## config.mk

```make
export PLATFORM = ihp-sg13g2
export DESIGN_NAME = outport_uart_tx_flat
export DESIGN_NICKNAME = d
export VERILOG_FILES = /design/src/rtl/outport_uart_tx_pkg.sv /design/src/rtl/outport_uart_tx_if.sv /design/src/rtl/outport_uart_tx_word_fifo.sv /design/src/rtl/outport_uart_tx.sv /design/src/flat_wrapper.sv
export SDC_FILE = /design/constraint.sdc
export NUM_CORES = 1
export LEC_CHECK = 0
export BUFFER_PORTS_ARGS = -buffer_cell sg13g2_buf_1
export CAP_MARGIN = 40
export CORE_MARGIN = 20
export CORE_UTILIZATION = 48
export CTS_CLUSTER_DIAMETER = 150
export DETAILED_ROUTE_END_ITERATION = 10
export PLACE_DENSITY = 0.65
export SYNTH_ARGS = -nofsm -noshare
export SYNTH_HDL_FRONTEND = slang
export SYNTH_HIERARCHICAL = 1
export SYNTH_SLANG_ARGS = --single-unit
export TNS_END_PERCENT = 5
```

## constraint.sdc

```tcl
create_clock -name Clock -period 1.83 [get_ports Clock]
set_clock_uncertainty 0.15 [all_clocks]
set_input_delay 0.366 -clock Clock [delete_from_list [all_inputs] [get_ports Clock]]
set_output_delay 0.366 -clock Clock [all_outputs]
set_load 0.02 [all_outputs]
```

## src/rtl/outport_uart_tx_pkg.sv

```systemverilog
// Shared types and constants for the output-port UART transmitter.
package outport_uart_pkg;

  typedef enum logic [1:0] {
    IDLE,
    START,
    DATA,
    STOP
  } txState_t;

  localparam int BYTES_PER_WORD       = 4;
  localparam int BITS_PER_BYTE        = 8;
  localparam int DEFAULT_CLKS_PER_BIT = 434;  // 50 MHz / 115200 baud

endpackage

```

## src/rtl/outport_uart_tx_if.sv

```systemverilog
// Output-port word stream in, serial line and status out.
interface outport_uart_tx_if;

  logic        wr_en;
  logic [31:0] wr_data;
  logic        tx;
  logic        busy;
  logic        full;
  logic        overflow;

  modport master (
    output wr_en,
    output wr_data,
    input  tx,
    input  busy,
    input  full,
    input  overflow
  );

  modport slave (
    input  wr_en,
    input  wr_data,
    output tx,
    output busy,
    output full,
    output overflow
  );

endinterface

```

## src/rtl/outport_uart_tx_word_fifo.sv

```systemverilog
// Synchronous 32-bit word FIFO; dout shows the head word combinationally.
// full is registered and reflects occupancy before any same-edge pop, so a push on full is always dropped.
module word_fifo #(
  parameter int DEPTH = 4
) (
  input  logic                     clk,
  input  logic                     rstN,
  input  logic                     push,
  input  logic                     pop,
  input  logic [31:0]              din,
  output logic [31:0]              dout,
  output logic                     full,
  output logic                     empty,
  output logic [$clog2(DEPTH):0]   count
);

  localparam int AW = $clog2(DEPTH);
  localparam int CW = AW + 1;

  logic [31:0]   mem [DEPTH];
  logic [AW-1:0] wrPtr;
  logic [AW-1:0] rdPtr;
  logic          pushOk;
  logic          popOk;
  logic [CW-1:0] countNext;

  always_comb begin
    pushOk    = push && !full;
    popOk     = pop && !empty;
    countNext = count + CW'(pushOk) - CW'(popOk);
    empty     = (count == '0);
    dout      = mem[rdPtr];
  end

  always_ff @(posedge clk) begin
    if (pushOk) begin
      mem[wrPtr] <= din;
    end
  end

  // Pointers are exactly log2(DEPTH) bits wide, so wrap-around is free.
  always_ff @(posedge clk) begin
    if (!rstN) begin
      wrPtr <= '0;
      rdPtr <= '0;
      count <= '0;
      full  <= 1'b0;
    end else begin
      if (pushOk) begin
        wrPtr <= wrPtr + AW'(1);
      end
      if (popOk) begin
        rdPtr <= rdPtr + AW'(1);
      end
      count <= countNext;
      full  <= (countNext == CW'(DEPTH));
    end
  end

endmodule

```

## src/rtl/outport_uart_tx.sv

```systemverilog
// Queues OUTPORT words and sends each as four 8N1 bytes, LSB byte first, on tx.
// A word pushed into an idle block starts its start bit one edge later; pushes on full are dropped and flagged.
module outport_uart_tx
  import outport_uart_pkg::*;
#(
  parameter int CLKS_PER_BIT = DEFAULT_CLKS_PER_BIT,
  parameter int FIFO_DEPTH   = 4
) (
  input  logic               Clock,
  input  logic               Reset,
  outport_uart_tx_if.slave   port
);

  localparam int BW  = (CLKS_PER_BIT > 1) ? $clog2(CLKS_PER_BIT) : 1;
  localparam int CW  = $clog2(FIFO_DEPTH) + 1;
  localparam int BIW = $clog2(BITS_PER_BYTE);
  localparam int YW  = $clog2(BYTES_PER_WORD);

  localparam logic [BW-1:0]  BAUD_LAST = BW'(CLKS_PER_BIT - 1);
  localparam logic [BIW-1:0] LAST_BIT  = BIW'(BITS_PER_BYTE - 1);
  localparam logic [YW-1:0]  LAST_BYTE = YW'(BYTES_PER_WORD - 1);

  txState_t       state;
  logic [BW-1:0]  baudCnt;
  logic [BIW-1:0] bitIdx;
  logic [YW-1:0]  byteIdx;
  logic [31:0]    shiftReg;
  logic [7:0]     byteReg;
  logic           txReg;
  logic           busyReg;
  logic           ovfReg;

  logic           fifoPop;
  logic           fifoFull;
  logic           fifoEmpty;
  logic [CW-1:0]  fifoCount;
  logic [31:0]    fifoDout;

  logic           baudLast;
  logic           wordDone;
  logic           pushOk;
  logic           goIdle;
  logic [CW-1:0]  countNext;

  word_fifo #(
    .DEPTH (FIFO_DEPTH)
  ) u_fifo (
    .clk   (Clock),
    .rstN  (Reset),
    .push  (port.wr_en),
    .pop   (fifoPop),
    .din   (port.wr_data),
    .dout  (fifoDout),
    .full  (fifoFull),
    .empty (fifoEmpty),
    .count (fifoCount)
  );

  // wordDone marks the edges on which the FSM is ready to take a fresh word.
  always_comb begin
    baudLast  = (baudCnt == BAUD_LAST);
    wordDone  = (state == IDLE) ||
                ((state == STOP) && baudLast && (byteIdx == LAST_BYTE));
    fifoPop   = wordDone && !fifoEmpty;
    goIdle    = wordDone && fifoEmpty;
    pushOk    = port.wr_en && !fifoFull;
    countNext = fifoCount + CW'(pushOk) - CW'(fifoPop);
  end

  always_ff @(posedge Clock) begin
    if (!Reset) begin
      state    <= IDLE;
      baudCnt  <= '0;
      bitIdx   <= '0;
      byteIdx  <= '0;
      shiftReg <= '0;
      byteReg  <= '0;
      txReg    <= 1'b1;
      busyReg  <= 1'b0;
      ovfReg   <= 1'b0;
    end else begin
      if (port.wr_en && fifoFull) begin
        ovfReg <= 1'b1;
      end
      busyReg <= !goIdle || (countNext != '0);

      case (state)
        IDLE: begin
          txReg   <= 1'b1;
          baudCnt <= '0;
          if (!fifoEmpty) begin
            shiftReg <= fifoDout;
            byteIdx  <= '0;
            txReg    <= 1'b0;
            state    <= START;
          end
        end

        START: begin
          if (baudLast) begin
            baudCnt <= '0;
            byteReg <= shiftReg[7:0];
            bitIdx  <= '0;
            txReg   <= shiftReg[0];
            state   <= DATA;
          end else begin
            baudCnt <= baudCnt + BW'(1);
          end
        end

        DATA: begin
          if (baudLast) begin
            baudCnt <= '0;
            if (bitIdx == LAST_BIT) begin
              txReg <= 1'b1;
              state <= STOP;
            end else begin
              bitIdx  <= bitIdx + BIW'(1);
              txReg   <= byteReg[1];
              byteReg <= byteReg >> 1;
            end
          end else begin
            baudCnt <= baudCnt + BW'(1);
          end
        end

        STOP: begin
          if (baudLast) begin
            baudCnt <= '0;
            if (byteIdx != LAST_BYTE) begin
              shiftReg <= shiftReg >> BITS_PER_BYTE;
              byteIdx  <= byteIdx + YW'(1);
              txReg    <= 1'b0;
              state    <= START;
            end else if (!fifoEmpty) begin
              shiftReg <= fifoDout;
              byteIdx  <= '0;
              txReg    <= 1'b0;
              state    <= START;
            end else begin
              state <= IDLE;
            end
          end else begin
            baudCnt <= baudCnt + BW'(1);
          end
        end

        default: state <= IDLE;
      endcase
    end
  end

  assign port.tx       = txReg;
  assign port.busy     = busyReg;
  assign port.full     = fifoFull;
  assign port.overflow = ovfReg;

endmodule

```

## src/flat_wrapper.sv

```systemverilog
// flat-port wrapper written by rule: the top's interface ports become plain ports
module outport_uart_tx_flat import outport_uart_pkg::*;
#(
  parameter int CLKS_PER_BIT = DEFAULT_CLKS_PER_BIT,
  parameter int FIFO_DEPTH   = 4
)
  (Clock, Reset, port_wr_en, port_wr_data, port_tx, port_busy, port_full, port_overflow);
  outport_uart_tx_if port_i ();
  input  logic Clock;
  input  logic Reset;
  input wire logic [$bits(port_i.wr_en)-1:0] port_wr_en;
  input wire logic [$bits(port_i.wr_data)-1:0] port_wr_data;
  output wire logic [$bits(port_i.tx)-1:0] port_tx;
  output wire logic [$bits(port_i.busy)-1:0] port_busy;
  output wire logic [$bits(port_i.full)-1:0] port_full;
  output wire logic [$bits(port_i.overflow)-1:0] port_overflow;
  assign port_i.wr_en = port_wr_en;
  assign port_i.wr_data = port_wr_data;
  assign port_tx = port_i.tx;
  assign port_busy = port_i.busy;
  assign port_full = port_i.full;
  assign port_overflow = port_i.overflow;
  outport_uart_tx #(.CLKS_PER_BIT(CLKS_PER_BIT), .FIFO_DEPTH(FIFO_DEPTH)) u_core (.Clock(Clock), .Reset(Reset), .port(port_i));
endmodule
```

# Yosys cells after proc, flatten, opt, wreduce, memory -nomap -nowiden
# Memory sizes are Yosys's and may differ from the RTL's. A register that Yosys moved wholly into a read port is not among the register bits.
# Cells that the tools add are included.
# W data, S select, Z words.
[classes]
n_addsub = 8
n_eq_ne = 15
n_mux = 38
reduce_logical = 22
[op_table]
columns = ["cell", "count"]
rows = [
  ["$mux W32", 3],
  ["$pmux W32 S2", 1],
  ["$mux W8", 3],
  ["$mux W2", 11],
  ["$pmux W9 S2", 1],
  ["$pmux W8 S2", 1],
  ["$mux W1", 10],
  ["$add A9 B1 Y9 const B", 1],
  ["$eq A9 B9 Y1 const B", 1],
  ["$mux W3", 3],
  ["$mux W9", 1],
  ["$ne A2 B1 Y1 const B", 4],
  ["$pmux W2 S4", 1],
  ["$reduce_and A4 Y1", 2],
  ["$logic_and A1 B1 Y1", 7],
  ["$add A2 B1 Y2 const B", 3],
  ["$eq A2 B2 Y1 const B", 3],
  ["$eq A3 B3 Y1 const B", 2],
  ["$ne A2 B2 Y1 const B", 3],
  ["$pmux W3 S2", 1],
  ["$sub A3 B1 Y3", 2],
  ["$reduce_and A5 Y1", 1],
  ["$pmux W1 S4", 1],
  ["$pmux W2 S2", 1],
  ["other kinds (12)", 16],
]
[word_totals]
reg_bits = 67
mem_bits_rw = 128
mem_count = 1
[mem_list]
columns = ["memory", "words", "word_bits", "read_ports", "rd_ports_with_merged_regs", "wr", "line_no", "rtl"]
rows = [
  ["u_core.u_fifo.mem", 4, 32, 1, 1, 1, "outport_uart_tx_word_fifo.sv:20", "logic [31:0] mem [DEPTH];"],
]

# Longest topological paths before layout
# Gate-level depths: netlist of the first run.
[depth]
ltp_word = 8
depth_mapped = 11
mapped_depth_nobuf = 8

# By module
# The synthesis of the first run kept the hierarchy.
[by_module_without_submodules]
columns = ["mod", "instances", "cells_each", "area_per_inst_um2", "seq_area_each_um2"]
rows = [
  ["word_fifo", 1, 368, 11153.1, 6760.5],
  ["outport_uart_tx", 1, 365, 6067.3, 2841.4],
]

# Worst setup path after synthesis of the first run
# No wires, ideal clock.
[synth_timing]
path_type = "flip-flop to flip-flop"
start = "register u_core.u_fifo.count[2]"
end = "register u_core.u_fifo.count[1]"
setup_ns = 0.139
arrival_ns = 1.300
required_ns = 1.541
setup_slack_ns = 0.242
path_stages_with_launch = 12
period_less_slack_ns = 1.588
cell_sequence = "dfrbpq_1 -> buf_1 -> or3_1 -> inv_1 -> buf_1 -> buf_1 -> a21oi_1 -> buf_1 -> nand2b_1 -> nor2_1 -> nor2_1 -> a221oi_1"
[synth_via]
elab_chain_len = 5
[synth_rtl]
columns = ["element", "line_no", "rtl"]
rows = [
  ["start, declared", "outport_uart_tx_word_fifo.sv:14", "output logic [$clog2(DEPTH):0] count"],
  ["start signal, assigned", "outport_uart_tx_word_fifo.sv:55", "count <= countNext;"],
  ["$logic_not A3 Y1", "outport_uart_tx_word_fifo.sv:31", "empty = (count == '0);"],
  ["net u_core.fifoEmpty", "outport_uart_tx.sv:35", "logic fifoEmpty;"],
  ["$logic_not A1 Y1", "outport_uart_tx.sv:64", "fifoPop = wordDone && !fifoEmpty;"],
  ["$logic_and A1 B1 Y1", "outport_uart_tx.sv:64", ""],
  ["net u_core.fifoPop", "outport_uart_tx.sv:33", "logic fifoPop;"],
  ["$logic_and A1 B1 Y1", "outport_uart_tx_word_fifo.sv:29", "popOk = pop && !empty;"],
  ["$sub A3 B1 Y3", "outport_uart_tx_word_fifo.sv:30", "countNext = count + CW'(pushOk) - CW'(popOk);"],
]
# The timed path passes the listed nets, and every way through them passes these cells.
# A chain may end at the register's enable or synchronous reset.

# Worst setup path after layout of the first run
[layout_timing]
start = "register u_core.baudCnt[7]"
end = "register u_core.u_fifo.count[1]"
[layout_via]
elab_chain_len = 7
[layout_rtl]
columns = ["element", "line_no", "rtl"]
rows = [
  ["start, declared", "outport_uart_tx.sv:24", "logic [BW-1:0] baudCnt;"],
  ["start signal, assigned", "outport_uart_tx.sv:107", "baudCnt <= baudCnt + BW'(1);"],
  ["start signal, assigned", "outport_uart_tx.sv:123", "baudCnt <= baudCnt + BW'(1);"],
  ["start signal, assigned", "outport_uart_tx.sv:144", "baudCnt <= baudCnt + BW'(1);"],
  ["$eq A9 B9 Y1", "outport_uart_tx.sv:61", "baudLast = (baudCnt == BAUD_LAST);"],
  ["$logic_and A1 B1 Y1 (2 in a row)", "outport_uart_tx.sv:63", "((state == STOP) && baudLast && (byteIdx == LAST_BYTE));"],
  ["$logic_or A1 B1 Y1", "outport_uart_tx.sv:62", "wordDone = (state == IDLE) ||"],
  ["$logic_and A1 B1 Y1", "outport_uart_tx.sv:64", ""],
  ["net u_core.fifoPop", "outport_uart_tx.sv:33", ""],
  ["$logic_and A1 B1 Y1", "outport_uart_tx_word_fifo.sv:29", ""],
  ["$sub A3 B1 Y3", "outport_uart_tx_word_fifo.sv:30", ""],
]
# The timed path passes the listed nets, and every way through them passes these cells.

==> results of run 1 <==
flip-flops by register name (all words and copies together) (netlist names), named ones only:
signal,cells
u_core/state,2
u_core/u_fifo/wrPtr,2
u_core/port.tx,1
u_core/port.overflow,1
u_core/port.busy,1
u_core/bitIdx,3
u_core/u_fifo/rdPtr,2
u_core/shiftReg,32
u_core/u_fifo/full,1
u_core/u_fifo/count,3
u_core/baudCnt,9
u_core/u_fifo/mem,128
u_core/byteReg,7
u_core/byteIdx,2
power breakdown:
part / internal (W) / switching (W)
Clock: 0.00260 / 0.00128
Sequential: 0.00718 / 0.000361
Combinational: 0.000965 / 0.000572
cells by family after synthesis:
logic type             count (synthesis)
buffers and inverters                 66
flip-flops                           196
XOR/XNOR                              16
multiplexers                         198
other                                  2
AND/OR/NAND/NOR                      195
AO/OA/AOI/OAI                         60
tightest hold or removal path, stage by stage:
cell and delay [ns]:
buf_1 0.08, a21oi_1 0.08, nor2_1 0.03
path summary, 6_finish.rpt:
kind	startpoint	to	slack, ns	cells after the start
worst max-delay path	u_core/baudCnt[7]$_SDFF_PP0_	u_core/u_fifo/count[1]$_SDFF_PN0_	0.17	7
worst min register to register	u_core/port.overflow$_SDFFE_PN0P_	u_core/port.overflow$_SDFFE_PN0P_	0.13	2
worst max register to register	u_core/baudCnt[7]$_SDFF_PP0_	u_core/u_fifo/count[1]$_SDFF_PN0_	0.17	7
worst min-delay path	port_wr_en	u_core/port.overflow$_SDFFE_PN0P_	0.07	3
synthesized netlist by cell type (2+ instances only):
library cell	instances	area (µm²)
a21o_1	3	38.1
a21oi_1	19	172
a221oi_1	2	29.0
and2_1	3	27.2
buf_1	24	174
buf_2	10	90.7
buf_4	6	87.1
buf_8	15	354
dfrbpq_1	196	9600
inv_1	11	59.9
mux2_1	162	2940
mux2_2	4	79.8
mux4_1	32	1220
nand2_1	41	298
nand2_2	4	43.5
nand2b_1	15	136
nand3_1	14	127
nand3b_1	3	38.1
nand4_1	33	359
nor2_1	25	181
nor2_2	2	21.8
nor2b_1	34	308
nor2b_2	2	25.4
nor3_1	3	27.2
nor3_2	3	49.0
nor4_1	3	32.7
o21ai_1	35	318
or2_1	4	36.3
or3_1	2	25.4
tiehi	2	14.5
xnor2_1	10	145
xor2_1	6	87.1
routing by layer:
| layer | part of all wire (%) | GRT usage (%) | vias up | routed length, µm |
|---|---|---|---|---|
| Metal1 | - | - | 3240 | - |
| Metal5 | 0 | 0 | - | 0 |
| Metal4 | 0.56 | 0 | 0 | 148 |
| Metal2 | 55 | 17.1 | 2612 | 14500 |
| Metal3 | 45 | 11.4 | 21 | 11900 |
layout by cell type, fill, tap and decap left out, drive strengths merged, types with 3 or more instances in the layout:
cell type and n:
inv 15, nand2 45, mux4 32, nor2 27
and2 3, a21oi 19, buf 168, nor3 6
mux2 166, o21ai 35, nand2b 15, dfrbpq 196
nor4 4, nor2b 36, tiehi 196, nand4 33
or2 4, xor2 6, a21o 3, nand3 14
nand3b 3, xnor2 10
repair_timing:
action,in CTS,in global routing
setup buffers,0,0
endpoints found under the setup margin,0,4
endpoints found under the hold margin,0,0
resized for setup,0,2
final cells by class:
cell class,count,area [µm²],area share (%)
Inverter,11,59.9,0.293
Multi-Input combinational cell,469,6850,33.5
Sequential cell,196,9600,46.9
Clock inverter,4,21.8,0.106
Timing Repair Buffer,119,1010,4.92
Tie cell,196,1420,6.95
Clock buffer,49,1500,7.35
through the flow:
stage	setup WS (ns)	hold WS, ns	std cells	power [W]
finish	0.166	0.0682	1044	0.0130
global route	0.00241	0.0390	1044	0.0134
CTS	0.146	0.0431	1044	0.0130
detailed placement	0.158	0.128	991	0.00913
global placement	0.167	0.121	991	0.00909
floorplan	0.242	0.118	927	0.00874
==> results by group, run 1 <==
Timing
  – Max Fclk: 601 MHz
  – Final hold vios: 0
  – Crit path time final: 1.66 ns
  – RSZ-0062 raised after global routing: no
  – Slew Limit Fails: 0
  – Worst Tran Pin Value: 0.293 ns
  – Slew headroom: 88.3%
  – Setup_tns: 0 ns
  – Period utilization: 90.9%
  – Pins over their fanout limit: 1
  – Final Setup Violations: 0

Routing
  – Final ANT Viol Nets: 0
  – DRT iter0 DRCs: 170
  – First-pass detailed-route iteration total: 4
  – Post-route DRC: 0
  – Final WL: 26600 µm
  – Via Count: 5873
  – Via/cell ratio: 5.63
  – DR WL/cell: 25.5 µm

Synthesis
  – Post-synthesis xor/xnor area fraction: 1.35%
  – Largest family of logic cells by synthesized area: multiplexers
  – Primary FF master, synth: dfrbpq_1
  – Post-synthesis mux area share: 24.6%
  – Avg Cell Area, Syn: 23.5 µm²
  – Library cells used by synthesis: 37
  – Post-synthesis compound-gate area fraction: 3.30%
  – Mapped Area: 17200 µm²
  – Sequential area share after synthesis: 55.8%
  – Simple-Gate Fraction of Synth Area: 10.5%
  – Post-synthesis sequential element count: 196
  – Ys Warns: 5
  – Syn Inst Count: 733

Critical path
  – Worst Setup End Kind: flip-flop
  – Buffer and inverter count on the worst path: 1
  – Crit Path Class: reg2reg
  – Worst Setup Start Kind: flip-flop
  – Worst path cell trace: nand2_2 > nor4_2 > nand3b_1 > a21oi_2 > buf_1 > nand4_1 > a221oi_1
  – Slowest Stage Delay on Critical Path: 0.27 ns
  – CP Max Fanout: 5
  – Crit path max-delay family: simple AND/OR/NAND/NOR gates
  – CP max stage cell: nor4_2
  – Worst EP required: 1.91 ns
  – WP data arrival: 1.74 ns

Placed design
  – Final HPWL DP: 19800 µm
  – GPL Wtd Cong: 0.482
  – Placed cell areas: 18900 µm²
  – IO buf count: 38

Clock tree
  – H-tree lvl count: 5
  – CTS root buf: buf_8
  – Clock buffer depth: 3
  – CTS tree: done
  – Hold Buf Count CTS: 0
  – Sink Count: 196
  – Inserted Clock Buffers: 49
  – CTS clk-pin slew, worst paths: 0.03 ns
  – Worst skew pair latency: 0.37 ns

Floorplan
  – N_taps: 0
  – # IOs: 39
  – Die ar.: 52600 µm²
  – DIE HEIGHT: 229 µm
  – Row cnt: 49
  – Die W: 229 µm
  – Initial Utilization: 49.2%
  – Core Footprint: 35000 µm²

Status
  – Status: complete, but fails checks
  – Failing checks: max-fanout violations

Pwr
  – Peak VDD IR: 11.5 mV
  – Cell Pwr Density: 633 nW/µm²
  – Leakage power: 1030 nW

Global routing
  – First-pass GRT wire length: 42800 µm
  – Gr usage total: 6.98%
  – Grt total ovfl: 0
  – Largest net degree at the start of global routing: 17
  – Initial antenna violation count: 0
  – Vias in the first global route: 6537

Job
  – Max Cap Viol: 0

Worst hold path
  – Hold Path Class: in2reg

Finish
  – Finished Core Util: 58.4%
  – Share of cells above drive strength 1: 9.20%
  – Layout area overhead: 18.8%
  – # fillers: 1826
  – # nets final: 1077
  – Ant. Diodes: 0
  – Final cell area excluding filler cells: 20500 µm²
(Power assumes the default switching activity.)
==> run 2: changes to the inputs <==
--- a/config.mk
+++ b/config.mk
@@ -10,8 +10,9 @@
 export CORE_MARGIN = 20
 export CORE_UTILIZATION = 48
 export CTS_CLUSTER_DIAMETER = 150
+export CTS_CLUSTER_SIZE = 5
 export DETAILED_ROUTE_END_ITERATION = 10
-export PLACE_DENSITY = 0.65
+export PLACE_DENSITY_LB_ADDON = 0.08
 export SYNTH_ARGS = -nofsm -noshare
 export SYNTH_HDL_FRONTEND = slang
 export SYNTH_HIERARCHICAL = 1
==> run 2 against run 1 <==
Effect of this change:
- the flow still finishes with violations (max-fanout violations)
- first-iteration DRC count is 76% higher
- final cell count is 0.19% lower
- core utilization is 0.12 points higher
- combinational power hardly changed
- sequential power hardly changed
- flip-flop and latch count stayed put
- global-route usage is 0.35 points higher
- largest power group unchanged
==> results by group, run 2 (synthesis gave the netlist of run 1 again) <==
Timing
  – Period utilization: 91.2% (was 90.9%)
  – Max Fclk: 599 MHz (was 601 MHz)
  – Slew Limit Fails: 0 (unchanged)
  – Slew headroom: 88.9% (was 88.3%)
  – Setup_tns: 0 ns (unchanged)
  – Worst Tran Pin Value: 0.277 ns (was 0.293 ns)
  – Final hold vios: 0 (unchanged)
  – RSZ-0062 raised after global routing: no (unchanged)
  – Crit path time final: 1.67 ns (was 1.66 ns)
  – Final Setup Violations: 0 (unchanged)
  – Pins over their fanout limit: 1 (unchanged)

Routing
  – Post-route DRC: 0 (unchanged)
  – Final ANT Viol Nets: 0 (unchanged)
  – WL Metal3: 11900 µm (about the same)
  – Final WL: 28200 µm (was 26600 µm)
  – DR WL/cell: 27.0 µm (was 25.5 µm)
  – DRT iter0 DRCs: 299 (was 170)
  – First-pass detailed-route iteration total: 4 (unchanged)
  – Routed length on Metal2: 15900 µm (was 14500 µm)
  – DR top layer: Metal4 (unchanged)
  – Via/cell ratio: 5.76 (was 5.63)
  – Via Count: 5997 (was 5873)
  – Metal4 routed WL: 414 µm (was 148 µm)

Clock tree
  – CTS tree: done (unchanged)
  – Hold Buf Count CTS: 0 (unchanged)
  – CTS root buf: buf_8 (unchanged)
  – Sink Count: 196 (unchanged)
  – Worst skew pair latency: 0.37 ns (about the same)
  – CTS clk-pin slew, worst paths: 0.03 ns (about the same)
  – H-tree lvl count: 5 (unchanged)
  – Inserted Clock Buffers: 49 (unchanged)
  – Clock buffer depth: 3 (unchanged)

Placed design
  – GPL Wtd Cong: 0.478 (was 0.482)
  – IO buf count: 38 (unchanged)
  – Placed cell areas: 19000 µm² (was 18900 µm²)
  – Final HPWL DP: 21100 µm (was 19800 µm)

Pwr
  – Leakage power: 1040 nW (was 1030 nW)
  – Cell Pwr Density: 634 nW/µm² (was 633 nW/µm²)
  – Peak VDD IR: 8.12 mV (was 11.5 mV)

Worst hold path
  – Hold depth: 2 (was 3)
  – Hold Path Class: in2reg (unchanged)

Finish
  – Top reg by flops: u_core/u_fifo/mem (unchanged)
  – Layout area overhead: 19.1% (was 18.8%)
  – Share of cells above drive strength 1: 8.83% (was 9.20%)
  – # nets final: 1075 (was 1077)
  – Ant. Diodes: 0 (unchanged)
  – Final cell area excluding filler cells: 20500 µm² (about the same)
  – Top flop regs: u_core/u_fifo/mem: 128 flops, u_core/shiftReg: 32 flops, u_core/baudCnt: 9 flops (unchanged)
  – Commonest cells after routing, fill and taps aside: dfrbpq_1, tiehi, mux2_1 (unchanged)
  – Number of flip-flops in the largest register: 128 (unchanged)

Job
  – Max Cap Viol: 0 (unchanged)

Floorplan
  – Die W: 229 µm (unchanged)
  – N_taps: 0 (unchanged)
  – Row cnt: 49 (unchanged)
  – Die ar.: 52600 µm² (unchanged)
  – Initial Utilization: 49.2% (unchanged)
  – Core Footprint: 35000 µm² (unchanged)
  – # IOs: 39 (unchanged)
  – DIE HEIGHT: 229 µm (unchanged)

Critical path
  – Crit path max-delay family: simple AND/OR/NAND/NOR gates (unchanged)
  – Register-to-Register Path Depth: 8 (was 7)
  – Worst path cell trace: nand2_2 > nor4_2 > nand3b_1 > a21oi_2 > nand2b_1 > nor2_1 > nor2_1 > a221oi_1 (was nand2_2 > nor4_2 > nand3b_1 > a21oi_2 > buf_1 > nand4_1 > a221oi_1)
  – Worst EP required: 1.91 ns (about the same)
  – Worst Setup End Kind: flip-flop (unchanged)
  – Worst path depth: 8 (was 7)
  – Most common cell on crit path: nor2_1
  – Slowest Stage Delay on Critical Path: 0.25 ns (was 0.27 ns)
  – Buffer and inverter count on the worst path: 0 (was 1)
  – WP data arrival: 1.75 ns (was 1.74 ns)
  – Crit Path Class: reg2reg (unchanged)
  – CP max stage cell: nor4_2 (unchanged)
  – CP Max Fanout: 8 (was 5)
  – Worst Setup Start Kind: flip-flop (unchanged)

Global routing
  – First-pass GRT wire length: 44600 µm (was 42800 µm)
  – Gr usage total: 7.33% (was 6.98%)
  – Largest net degree at the start of global routing: 17 (unchanged)
  – Grt total ovfl: 0 (unchanged)
  – Vias in the first global route: 6641 (was 6537)
  – Initial antenna violation count: 0 (unchanged)

Status
  – Status: complete, but fails checks (unchanged)
  – Failing checks: max-fanout violations (unchanged)
run 2: cell count changes in the layout (fill, tap and decap cells not counted):
| cell | before | now |
|---|---|---|
| buf_2 | 19 | 10 |
| buf_4 | 6 | 8 |
| buf_8 | 37 | 41 |
| a21oi_2 | 2 | 1 |
| buf_1 | 90 | 91 |
| a21oi_1 | 17 | 18 |
run 2: final timing paths:
| kind | start | end | slack, ns |
|---|---|---|---|
| max | u_core/baudCnt[7]$_SDFF_PP0_ | u_core/u_fifo/count[1]$_SDFF_PN0_ | 0.16 |
| min | port_wr_data[10] | u_core/u_fifo/mem[3][10]$_DFFE_PP_ | 0.07 |
| max reg2reg | u_core/baudCnt[7]$_SDFF_PP0_ | u_core/u_fifo/count[1]$_SDFF_PN0_ | 0.16 |
| min reg2reg | u_core/port.overflow$_SDFFE_PN0P_ | u_core/port.overflow$_SDFFE_PN0P_ | 0.14 |
run 2: where the power goes:
group          switching [W]  internal, W
Clock                0.00130      0.00260
Combinational       0.000574     0.000981
Sequential          0.000381      0.00718
run 2: cell type report:
type                    count  area (µm²)
repair buffers            117        1060
fillers                  1754       14500
flip-flops and latches    196        9600
clock inverters             4        21.8
inverters                  11        59.9
tie cells                 196        1420
clock buffers              49        1500
multi-input cells         469        6840
run 2: routing by layer:
layer,global-route usage (%),vias to the layer above
Metal5,0,-
Metal4,0.0503,0
Metal3,11.3,66
Metal2,18.8,2684
Metal1,-,3247
run 2: timing repair:
item | in CTS | in global routing
gates resized for setup | 0 | 1
endpoints found under the hold margin | 0 | 0
setup buffers | 0 | 0
endpoints found under the setup margin | 0 | 8
run 2: stage by stage:
step / instances / utilization (%) / worst slack [ns] / power (W) / hold slack (ns)
6_report: 1042 / 58.6 / 0.161 / 0.0130 / 0.0736
5_1_grt: 1042 / 58.6 / 0.0245 / 0.0135 / 0.0531
4_1_cts: 1042 / 58.5 / 0.0738 / 0.0131 / 0.0442
3_5_place_dp: 989 / 54.2 / 0.132 / 0.00917 / 0.134
3_3_place_gp: 989 / 54.2 / 0.180 / 0.00909 / 0.125
2_1_floorplan: 927 / - / 0.242 / 0.00874 / 0.118
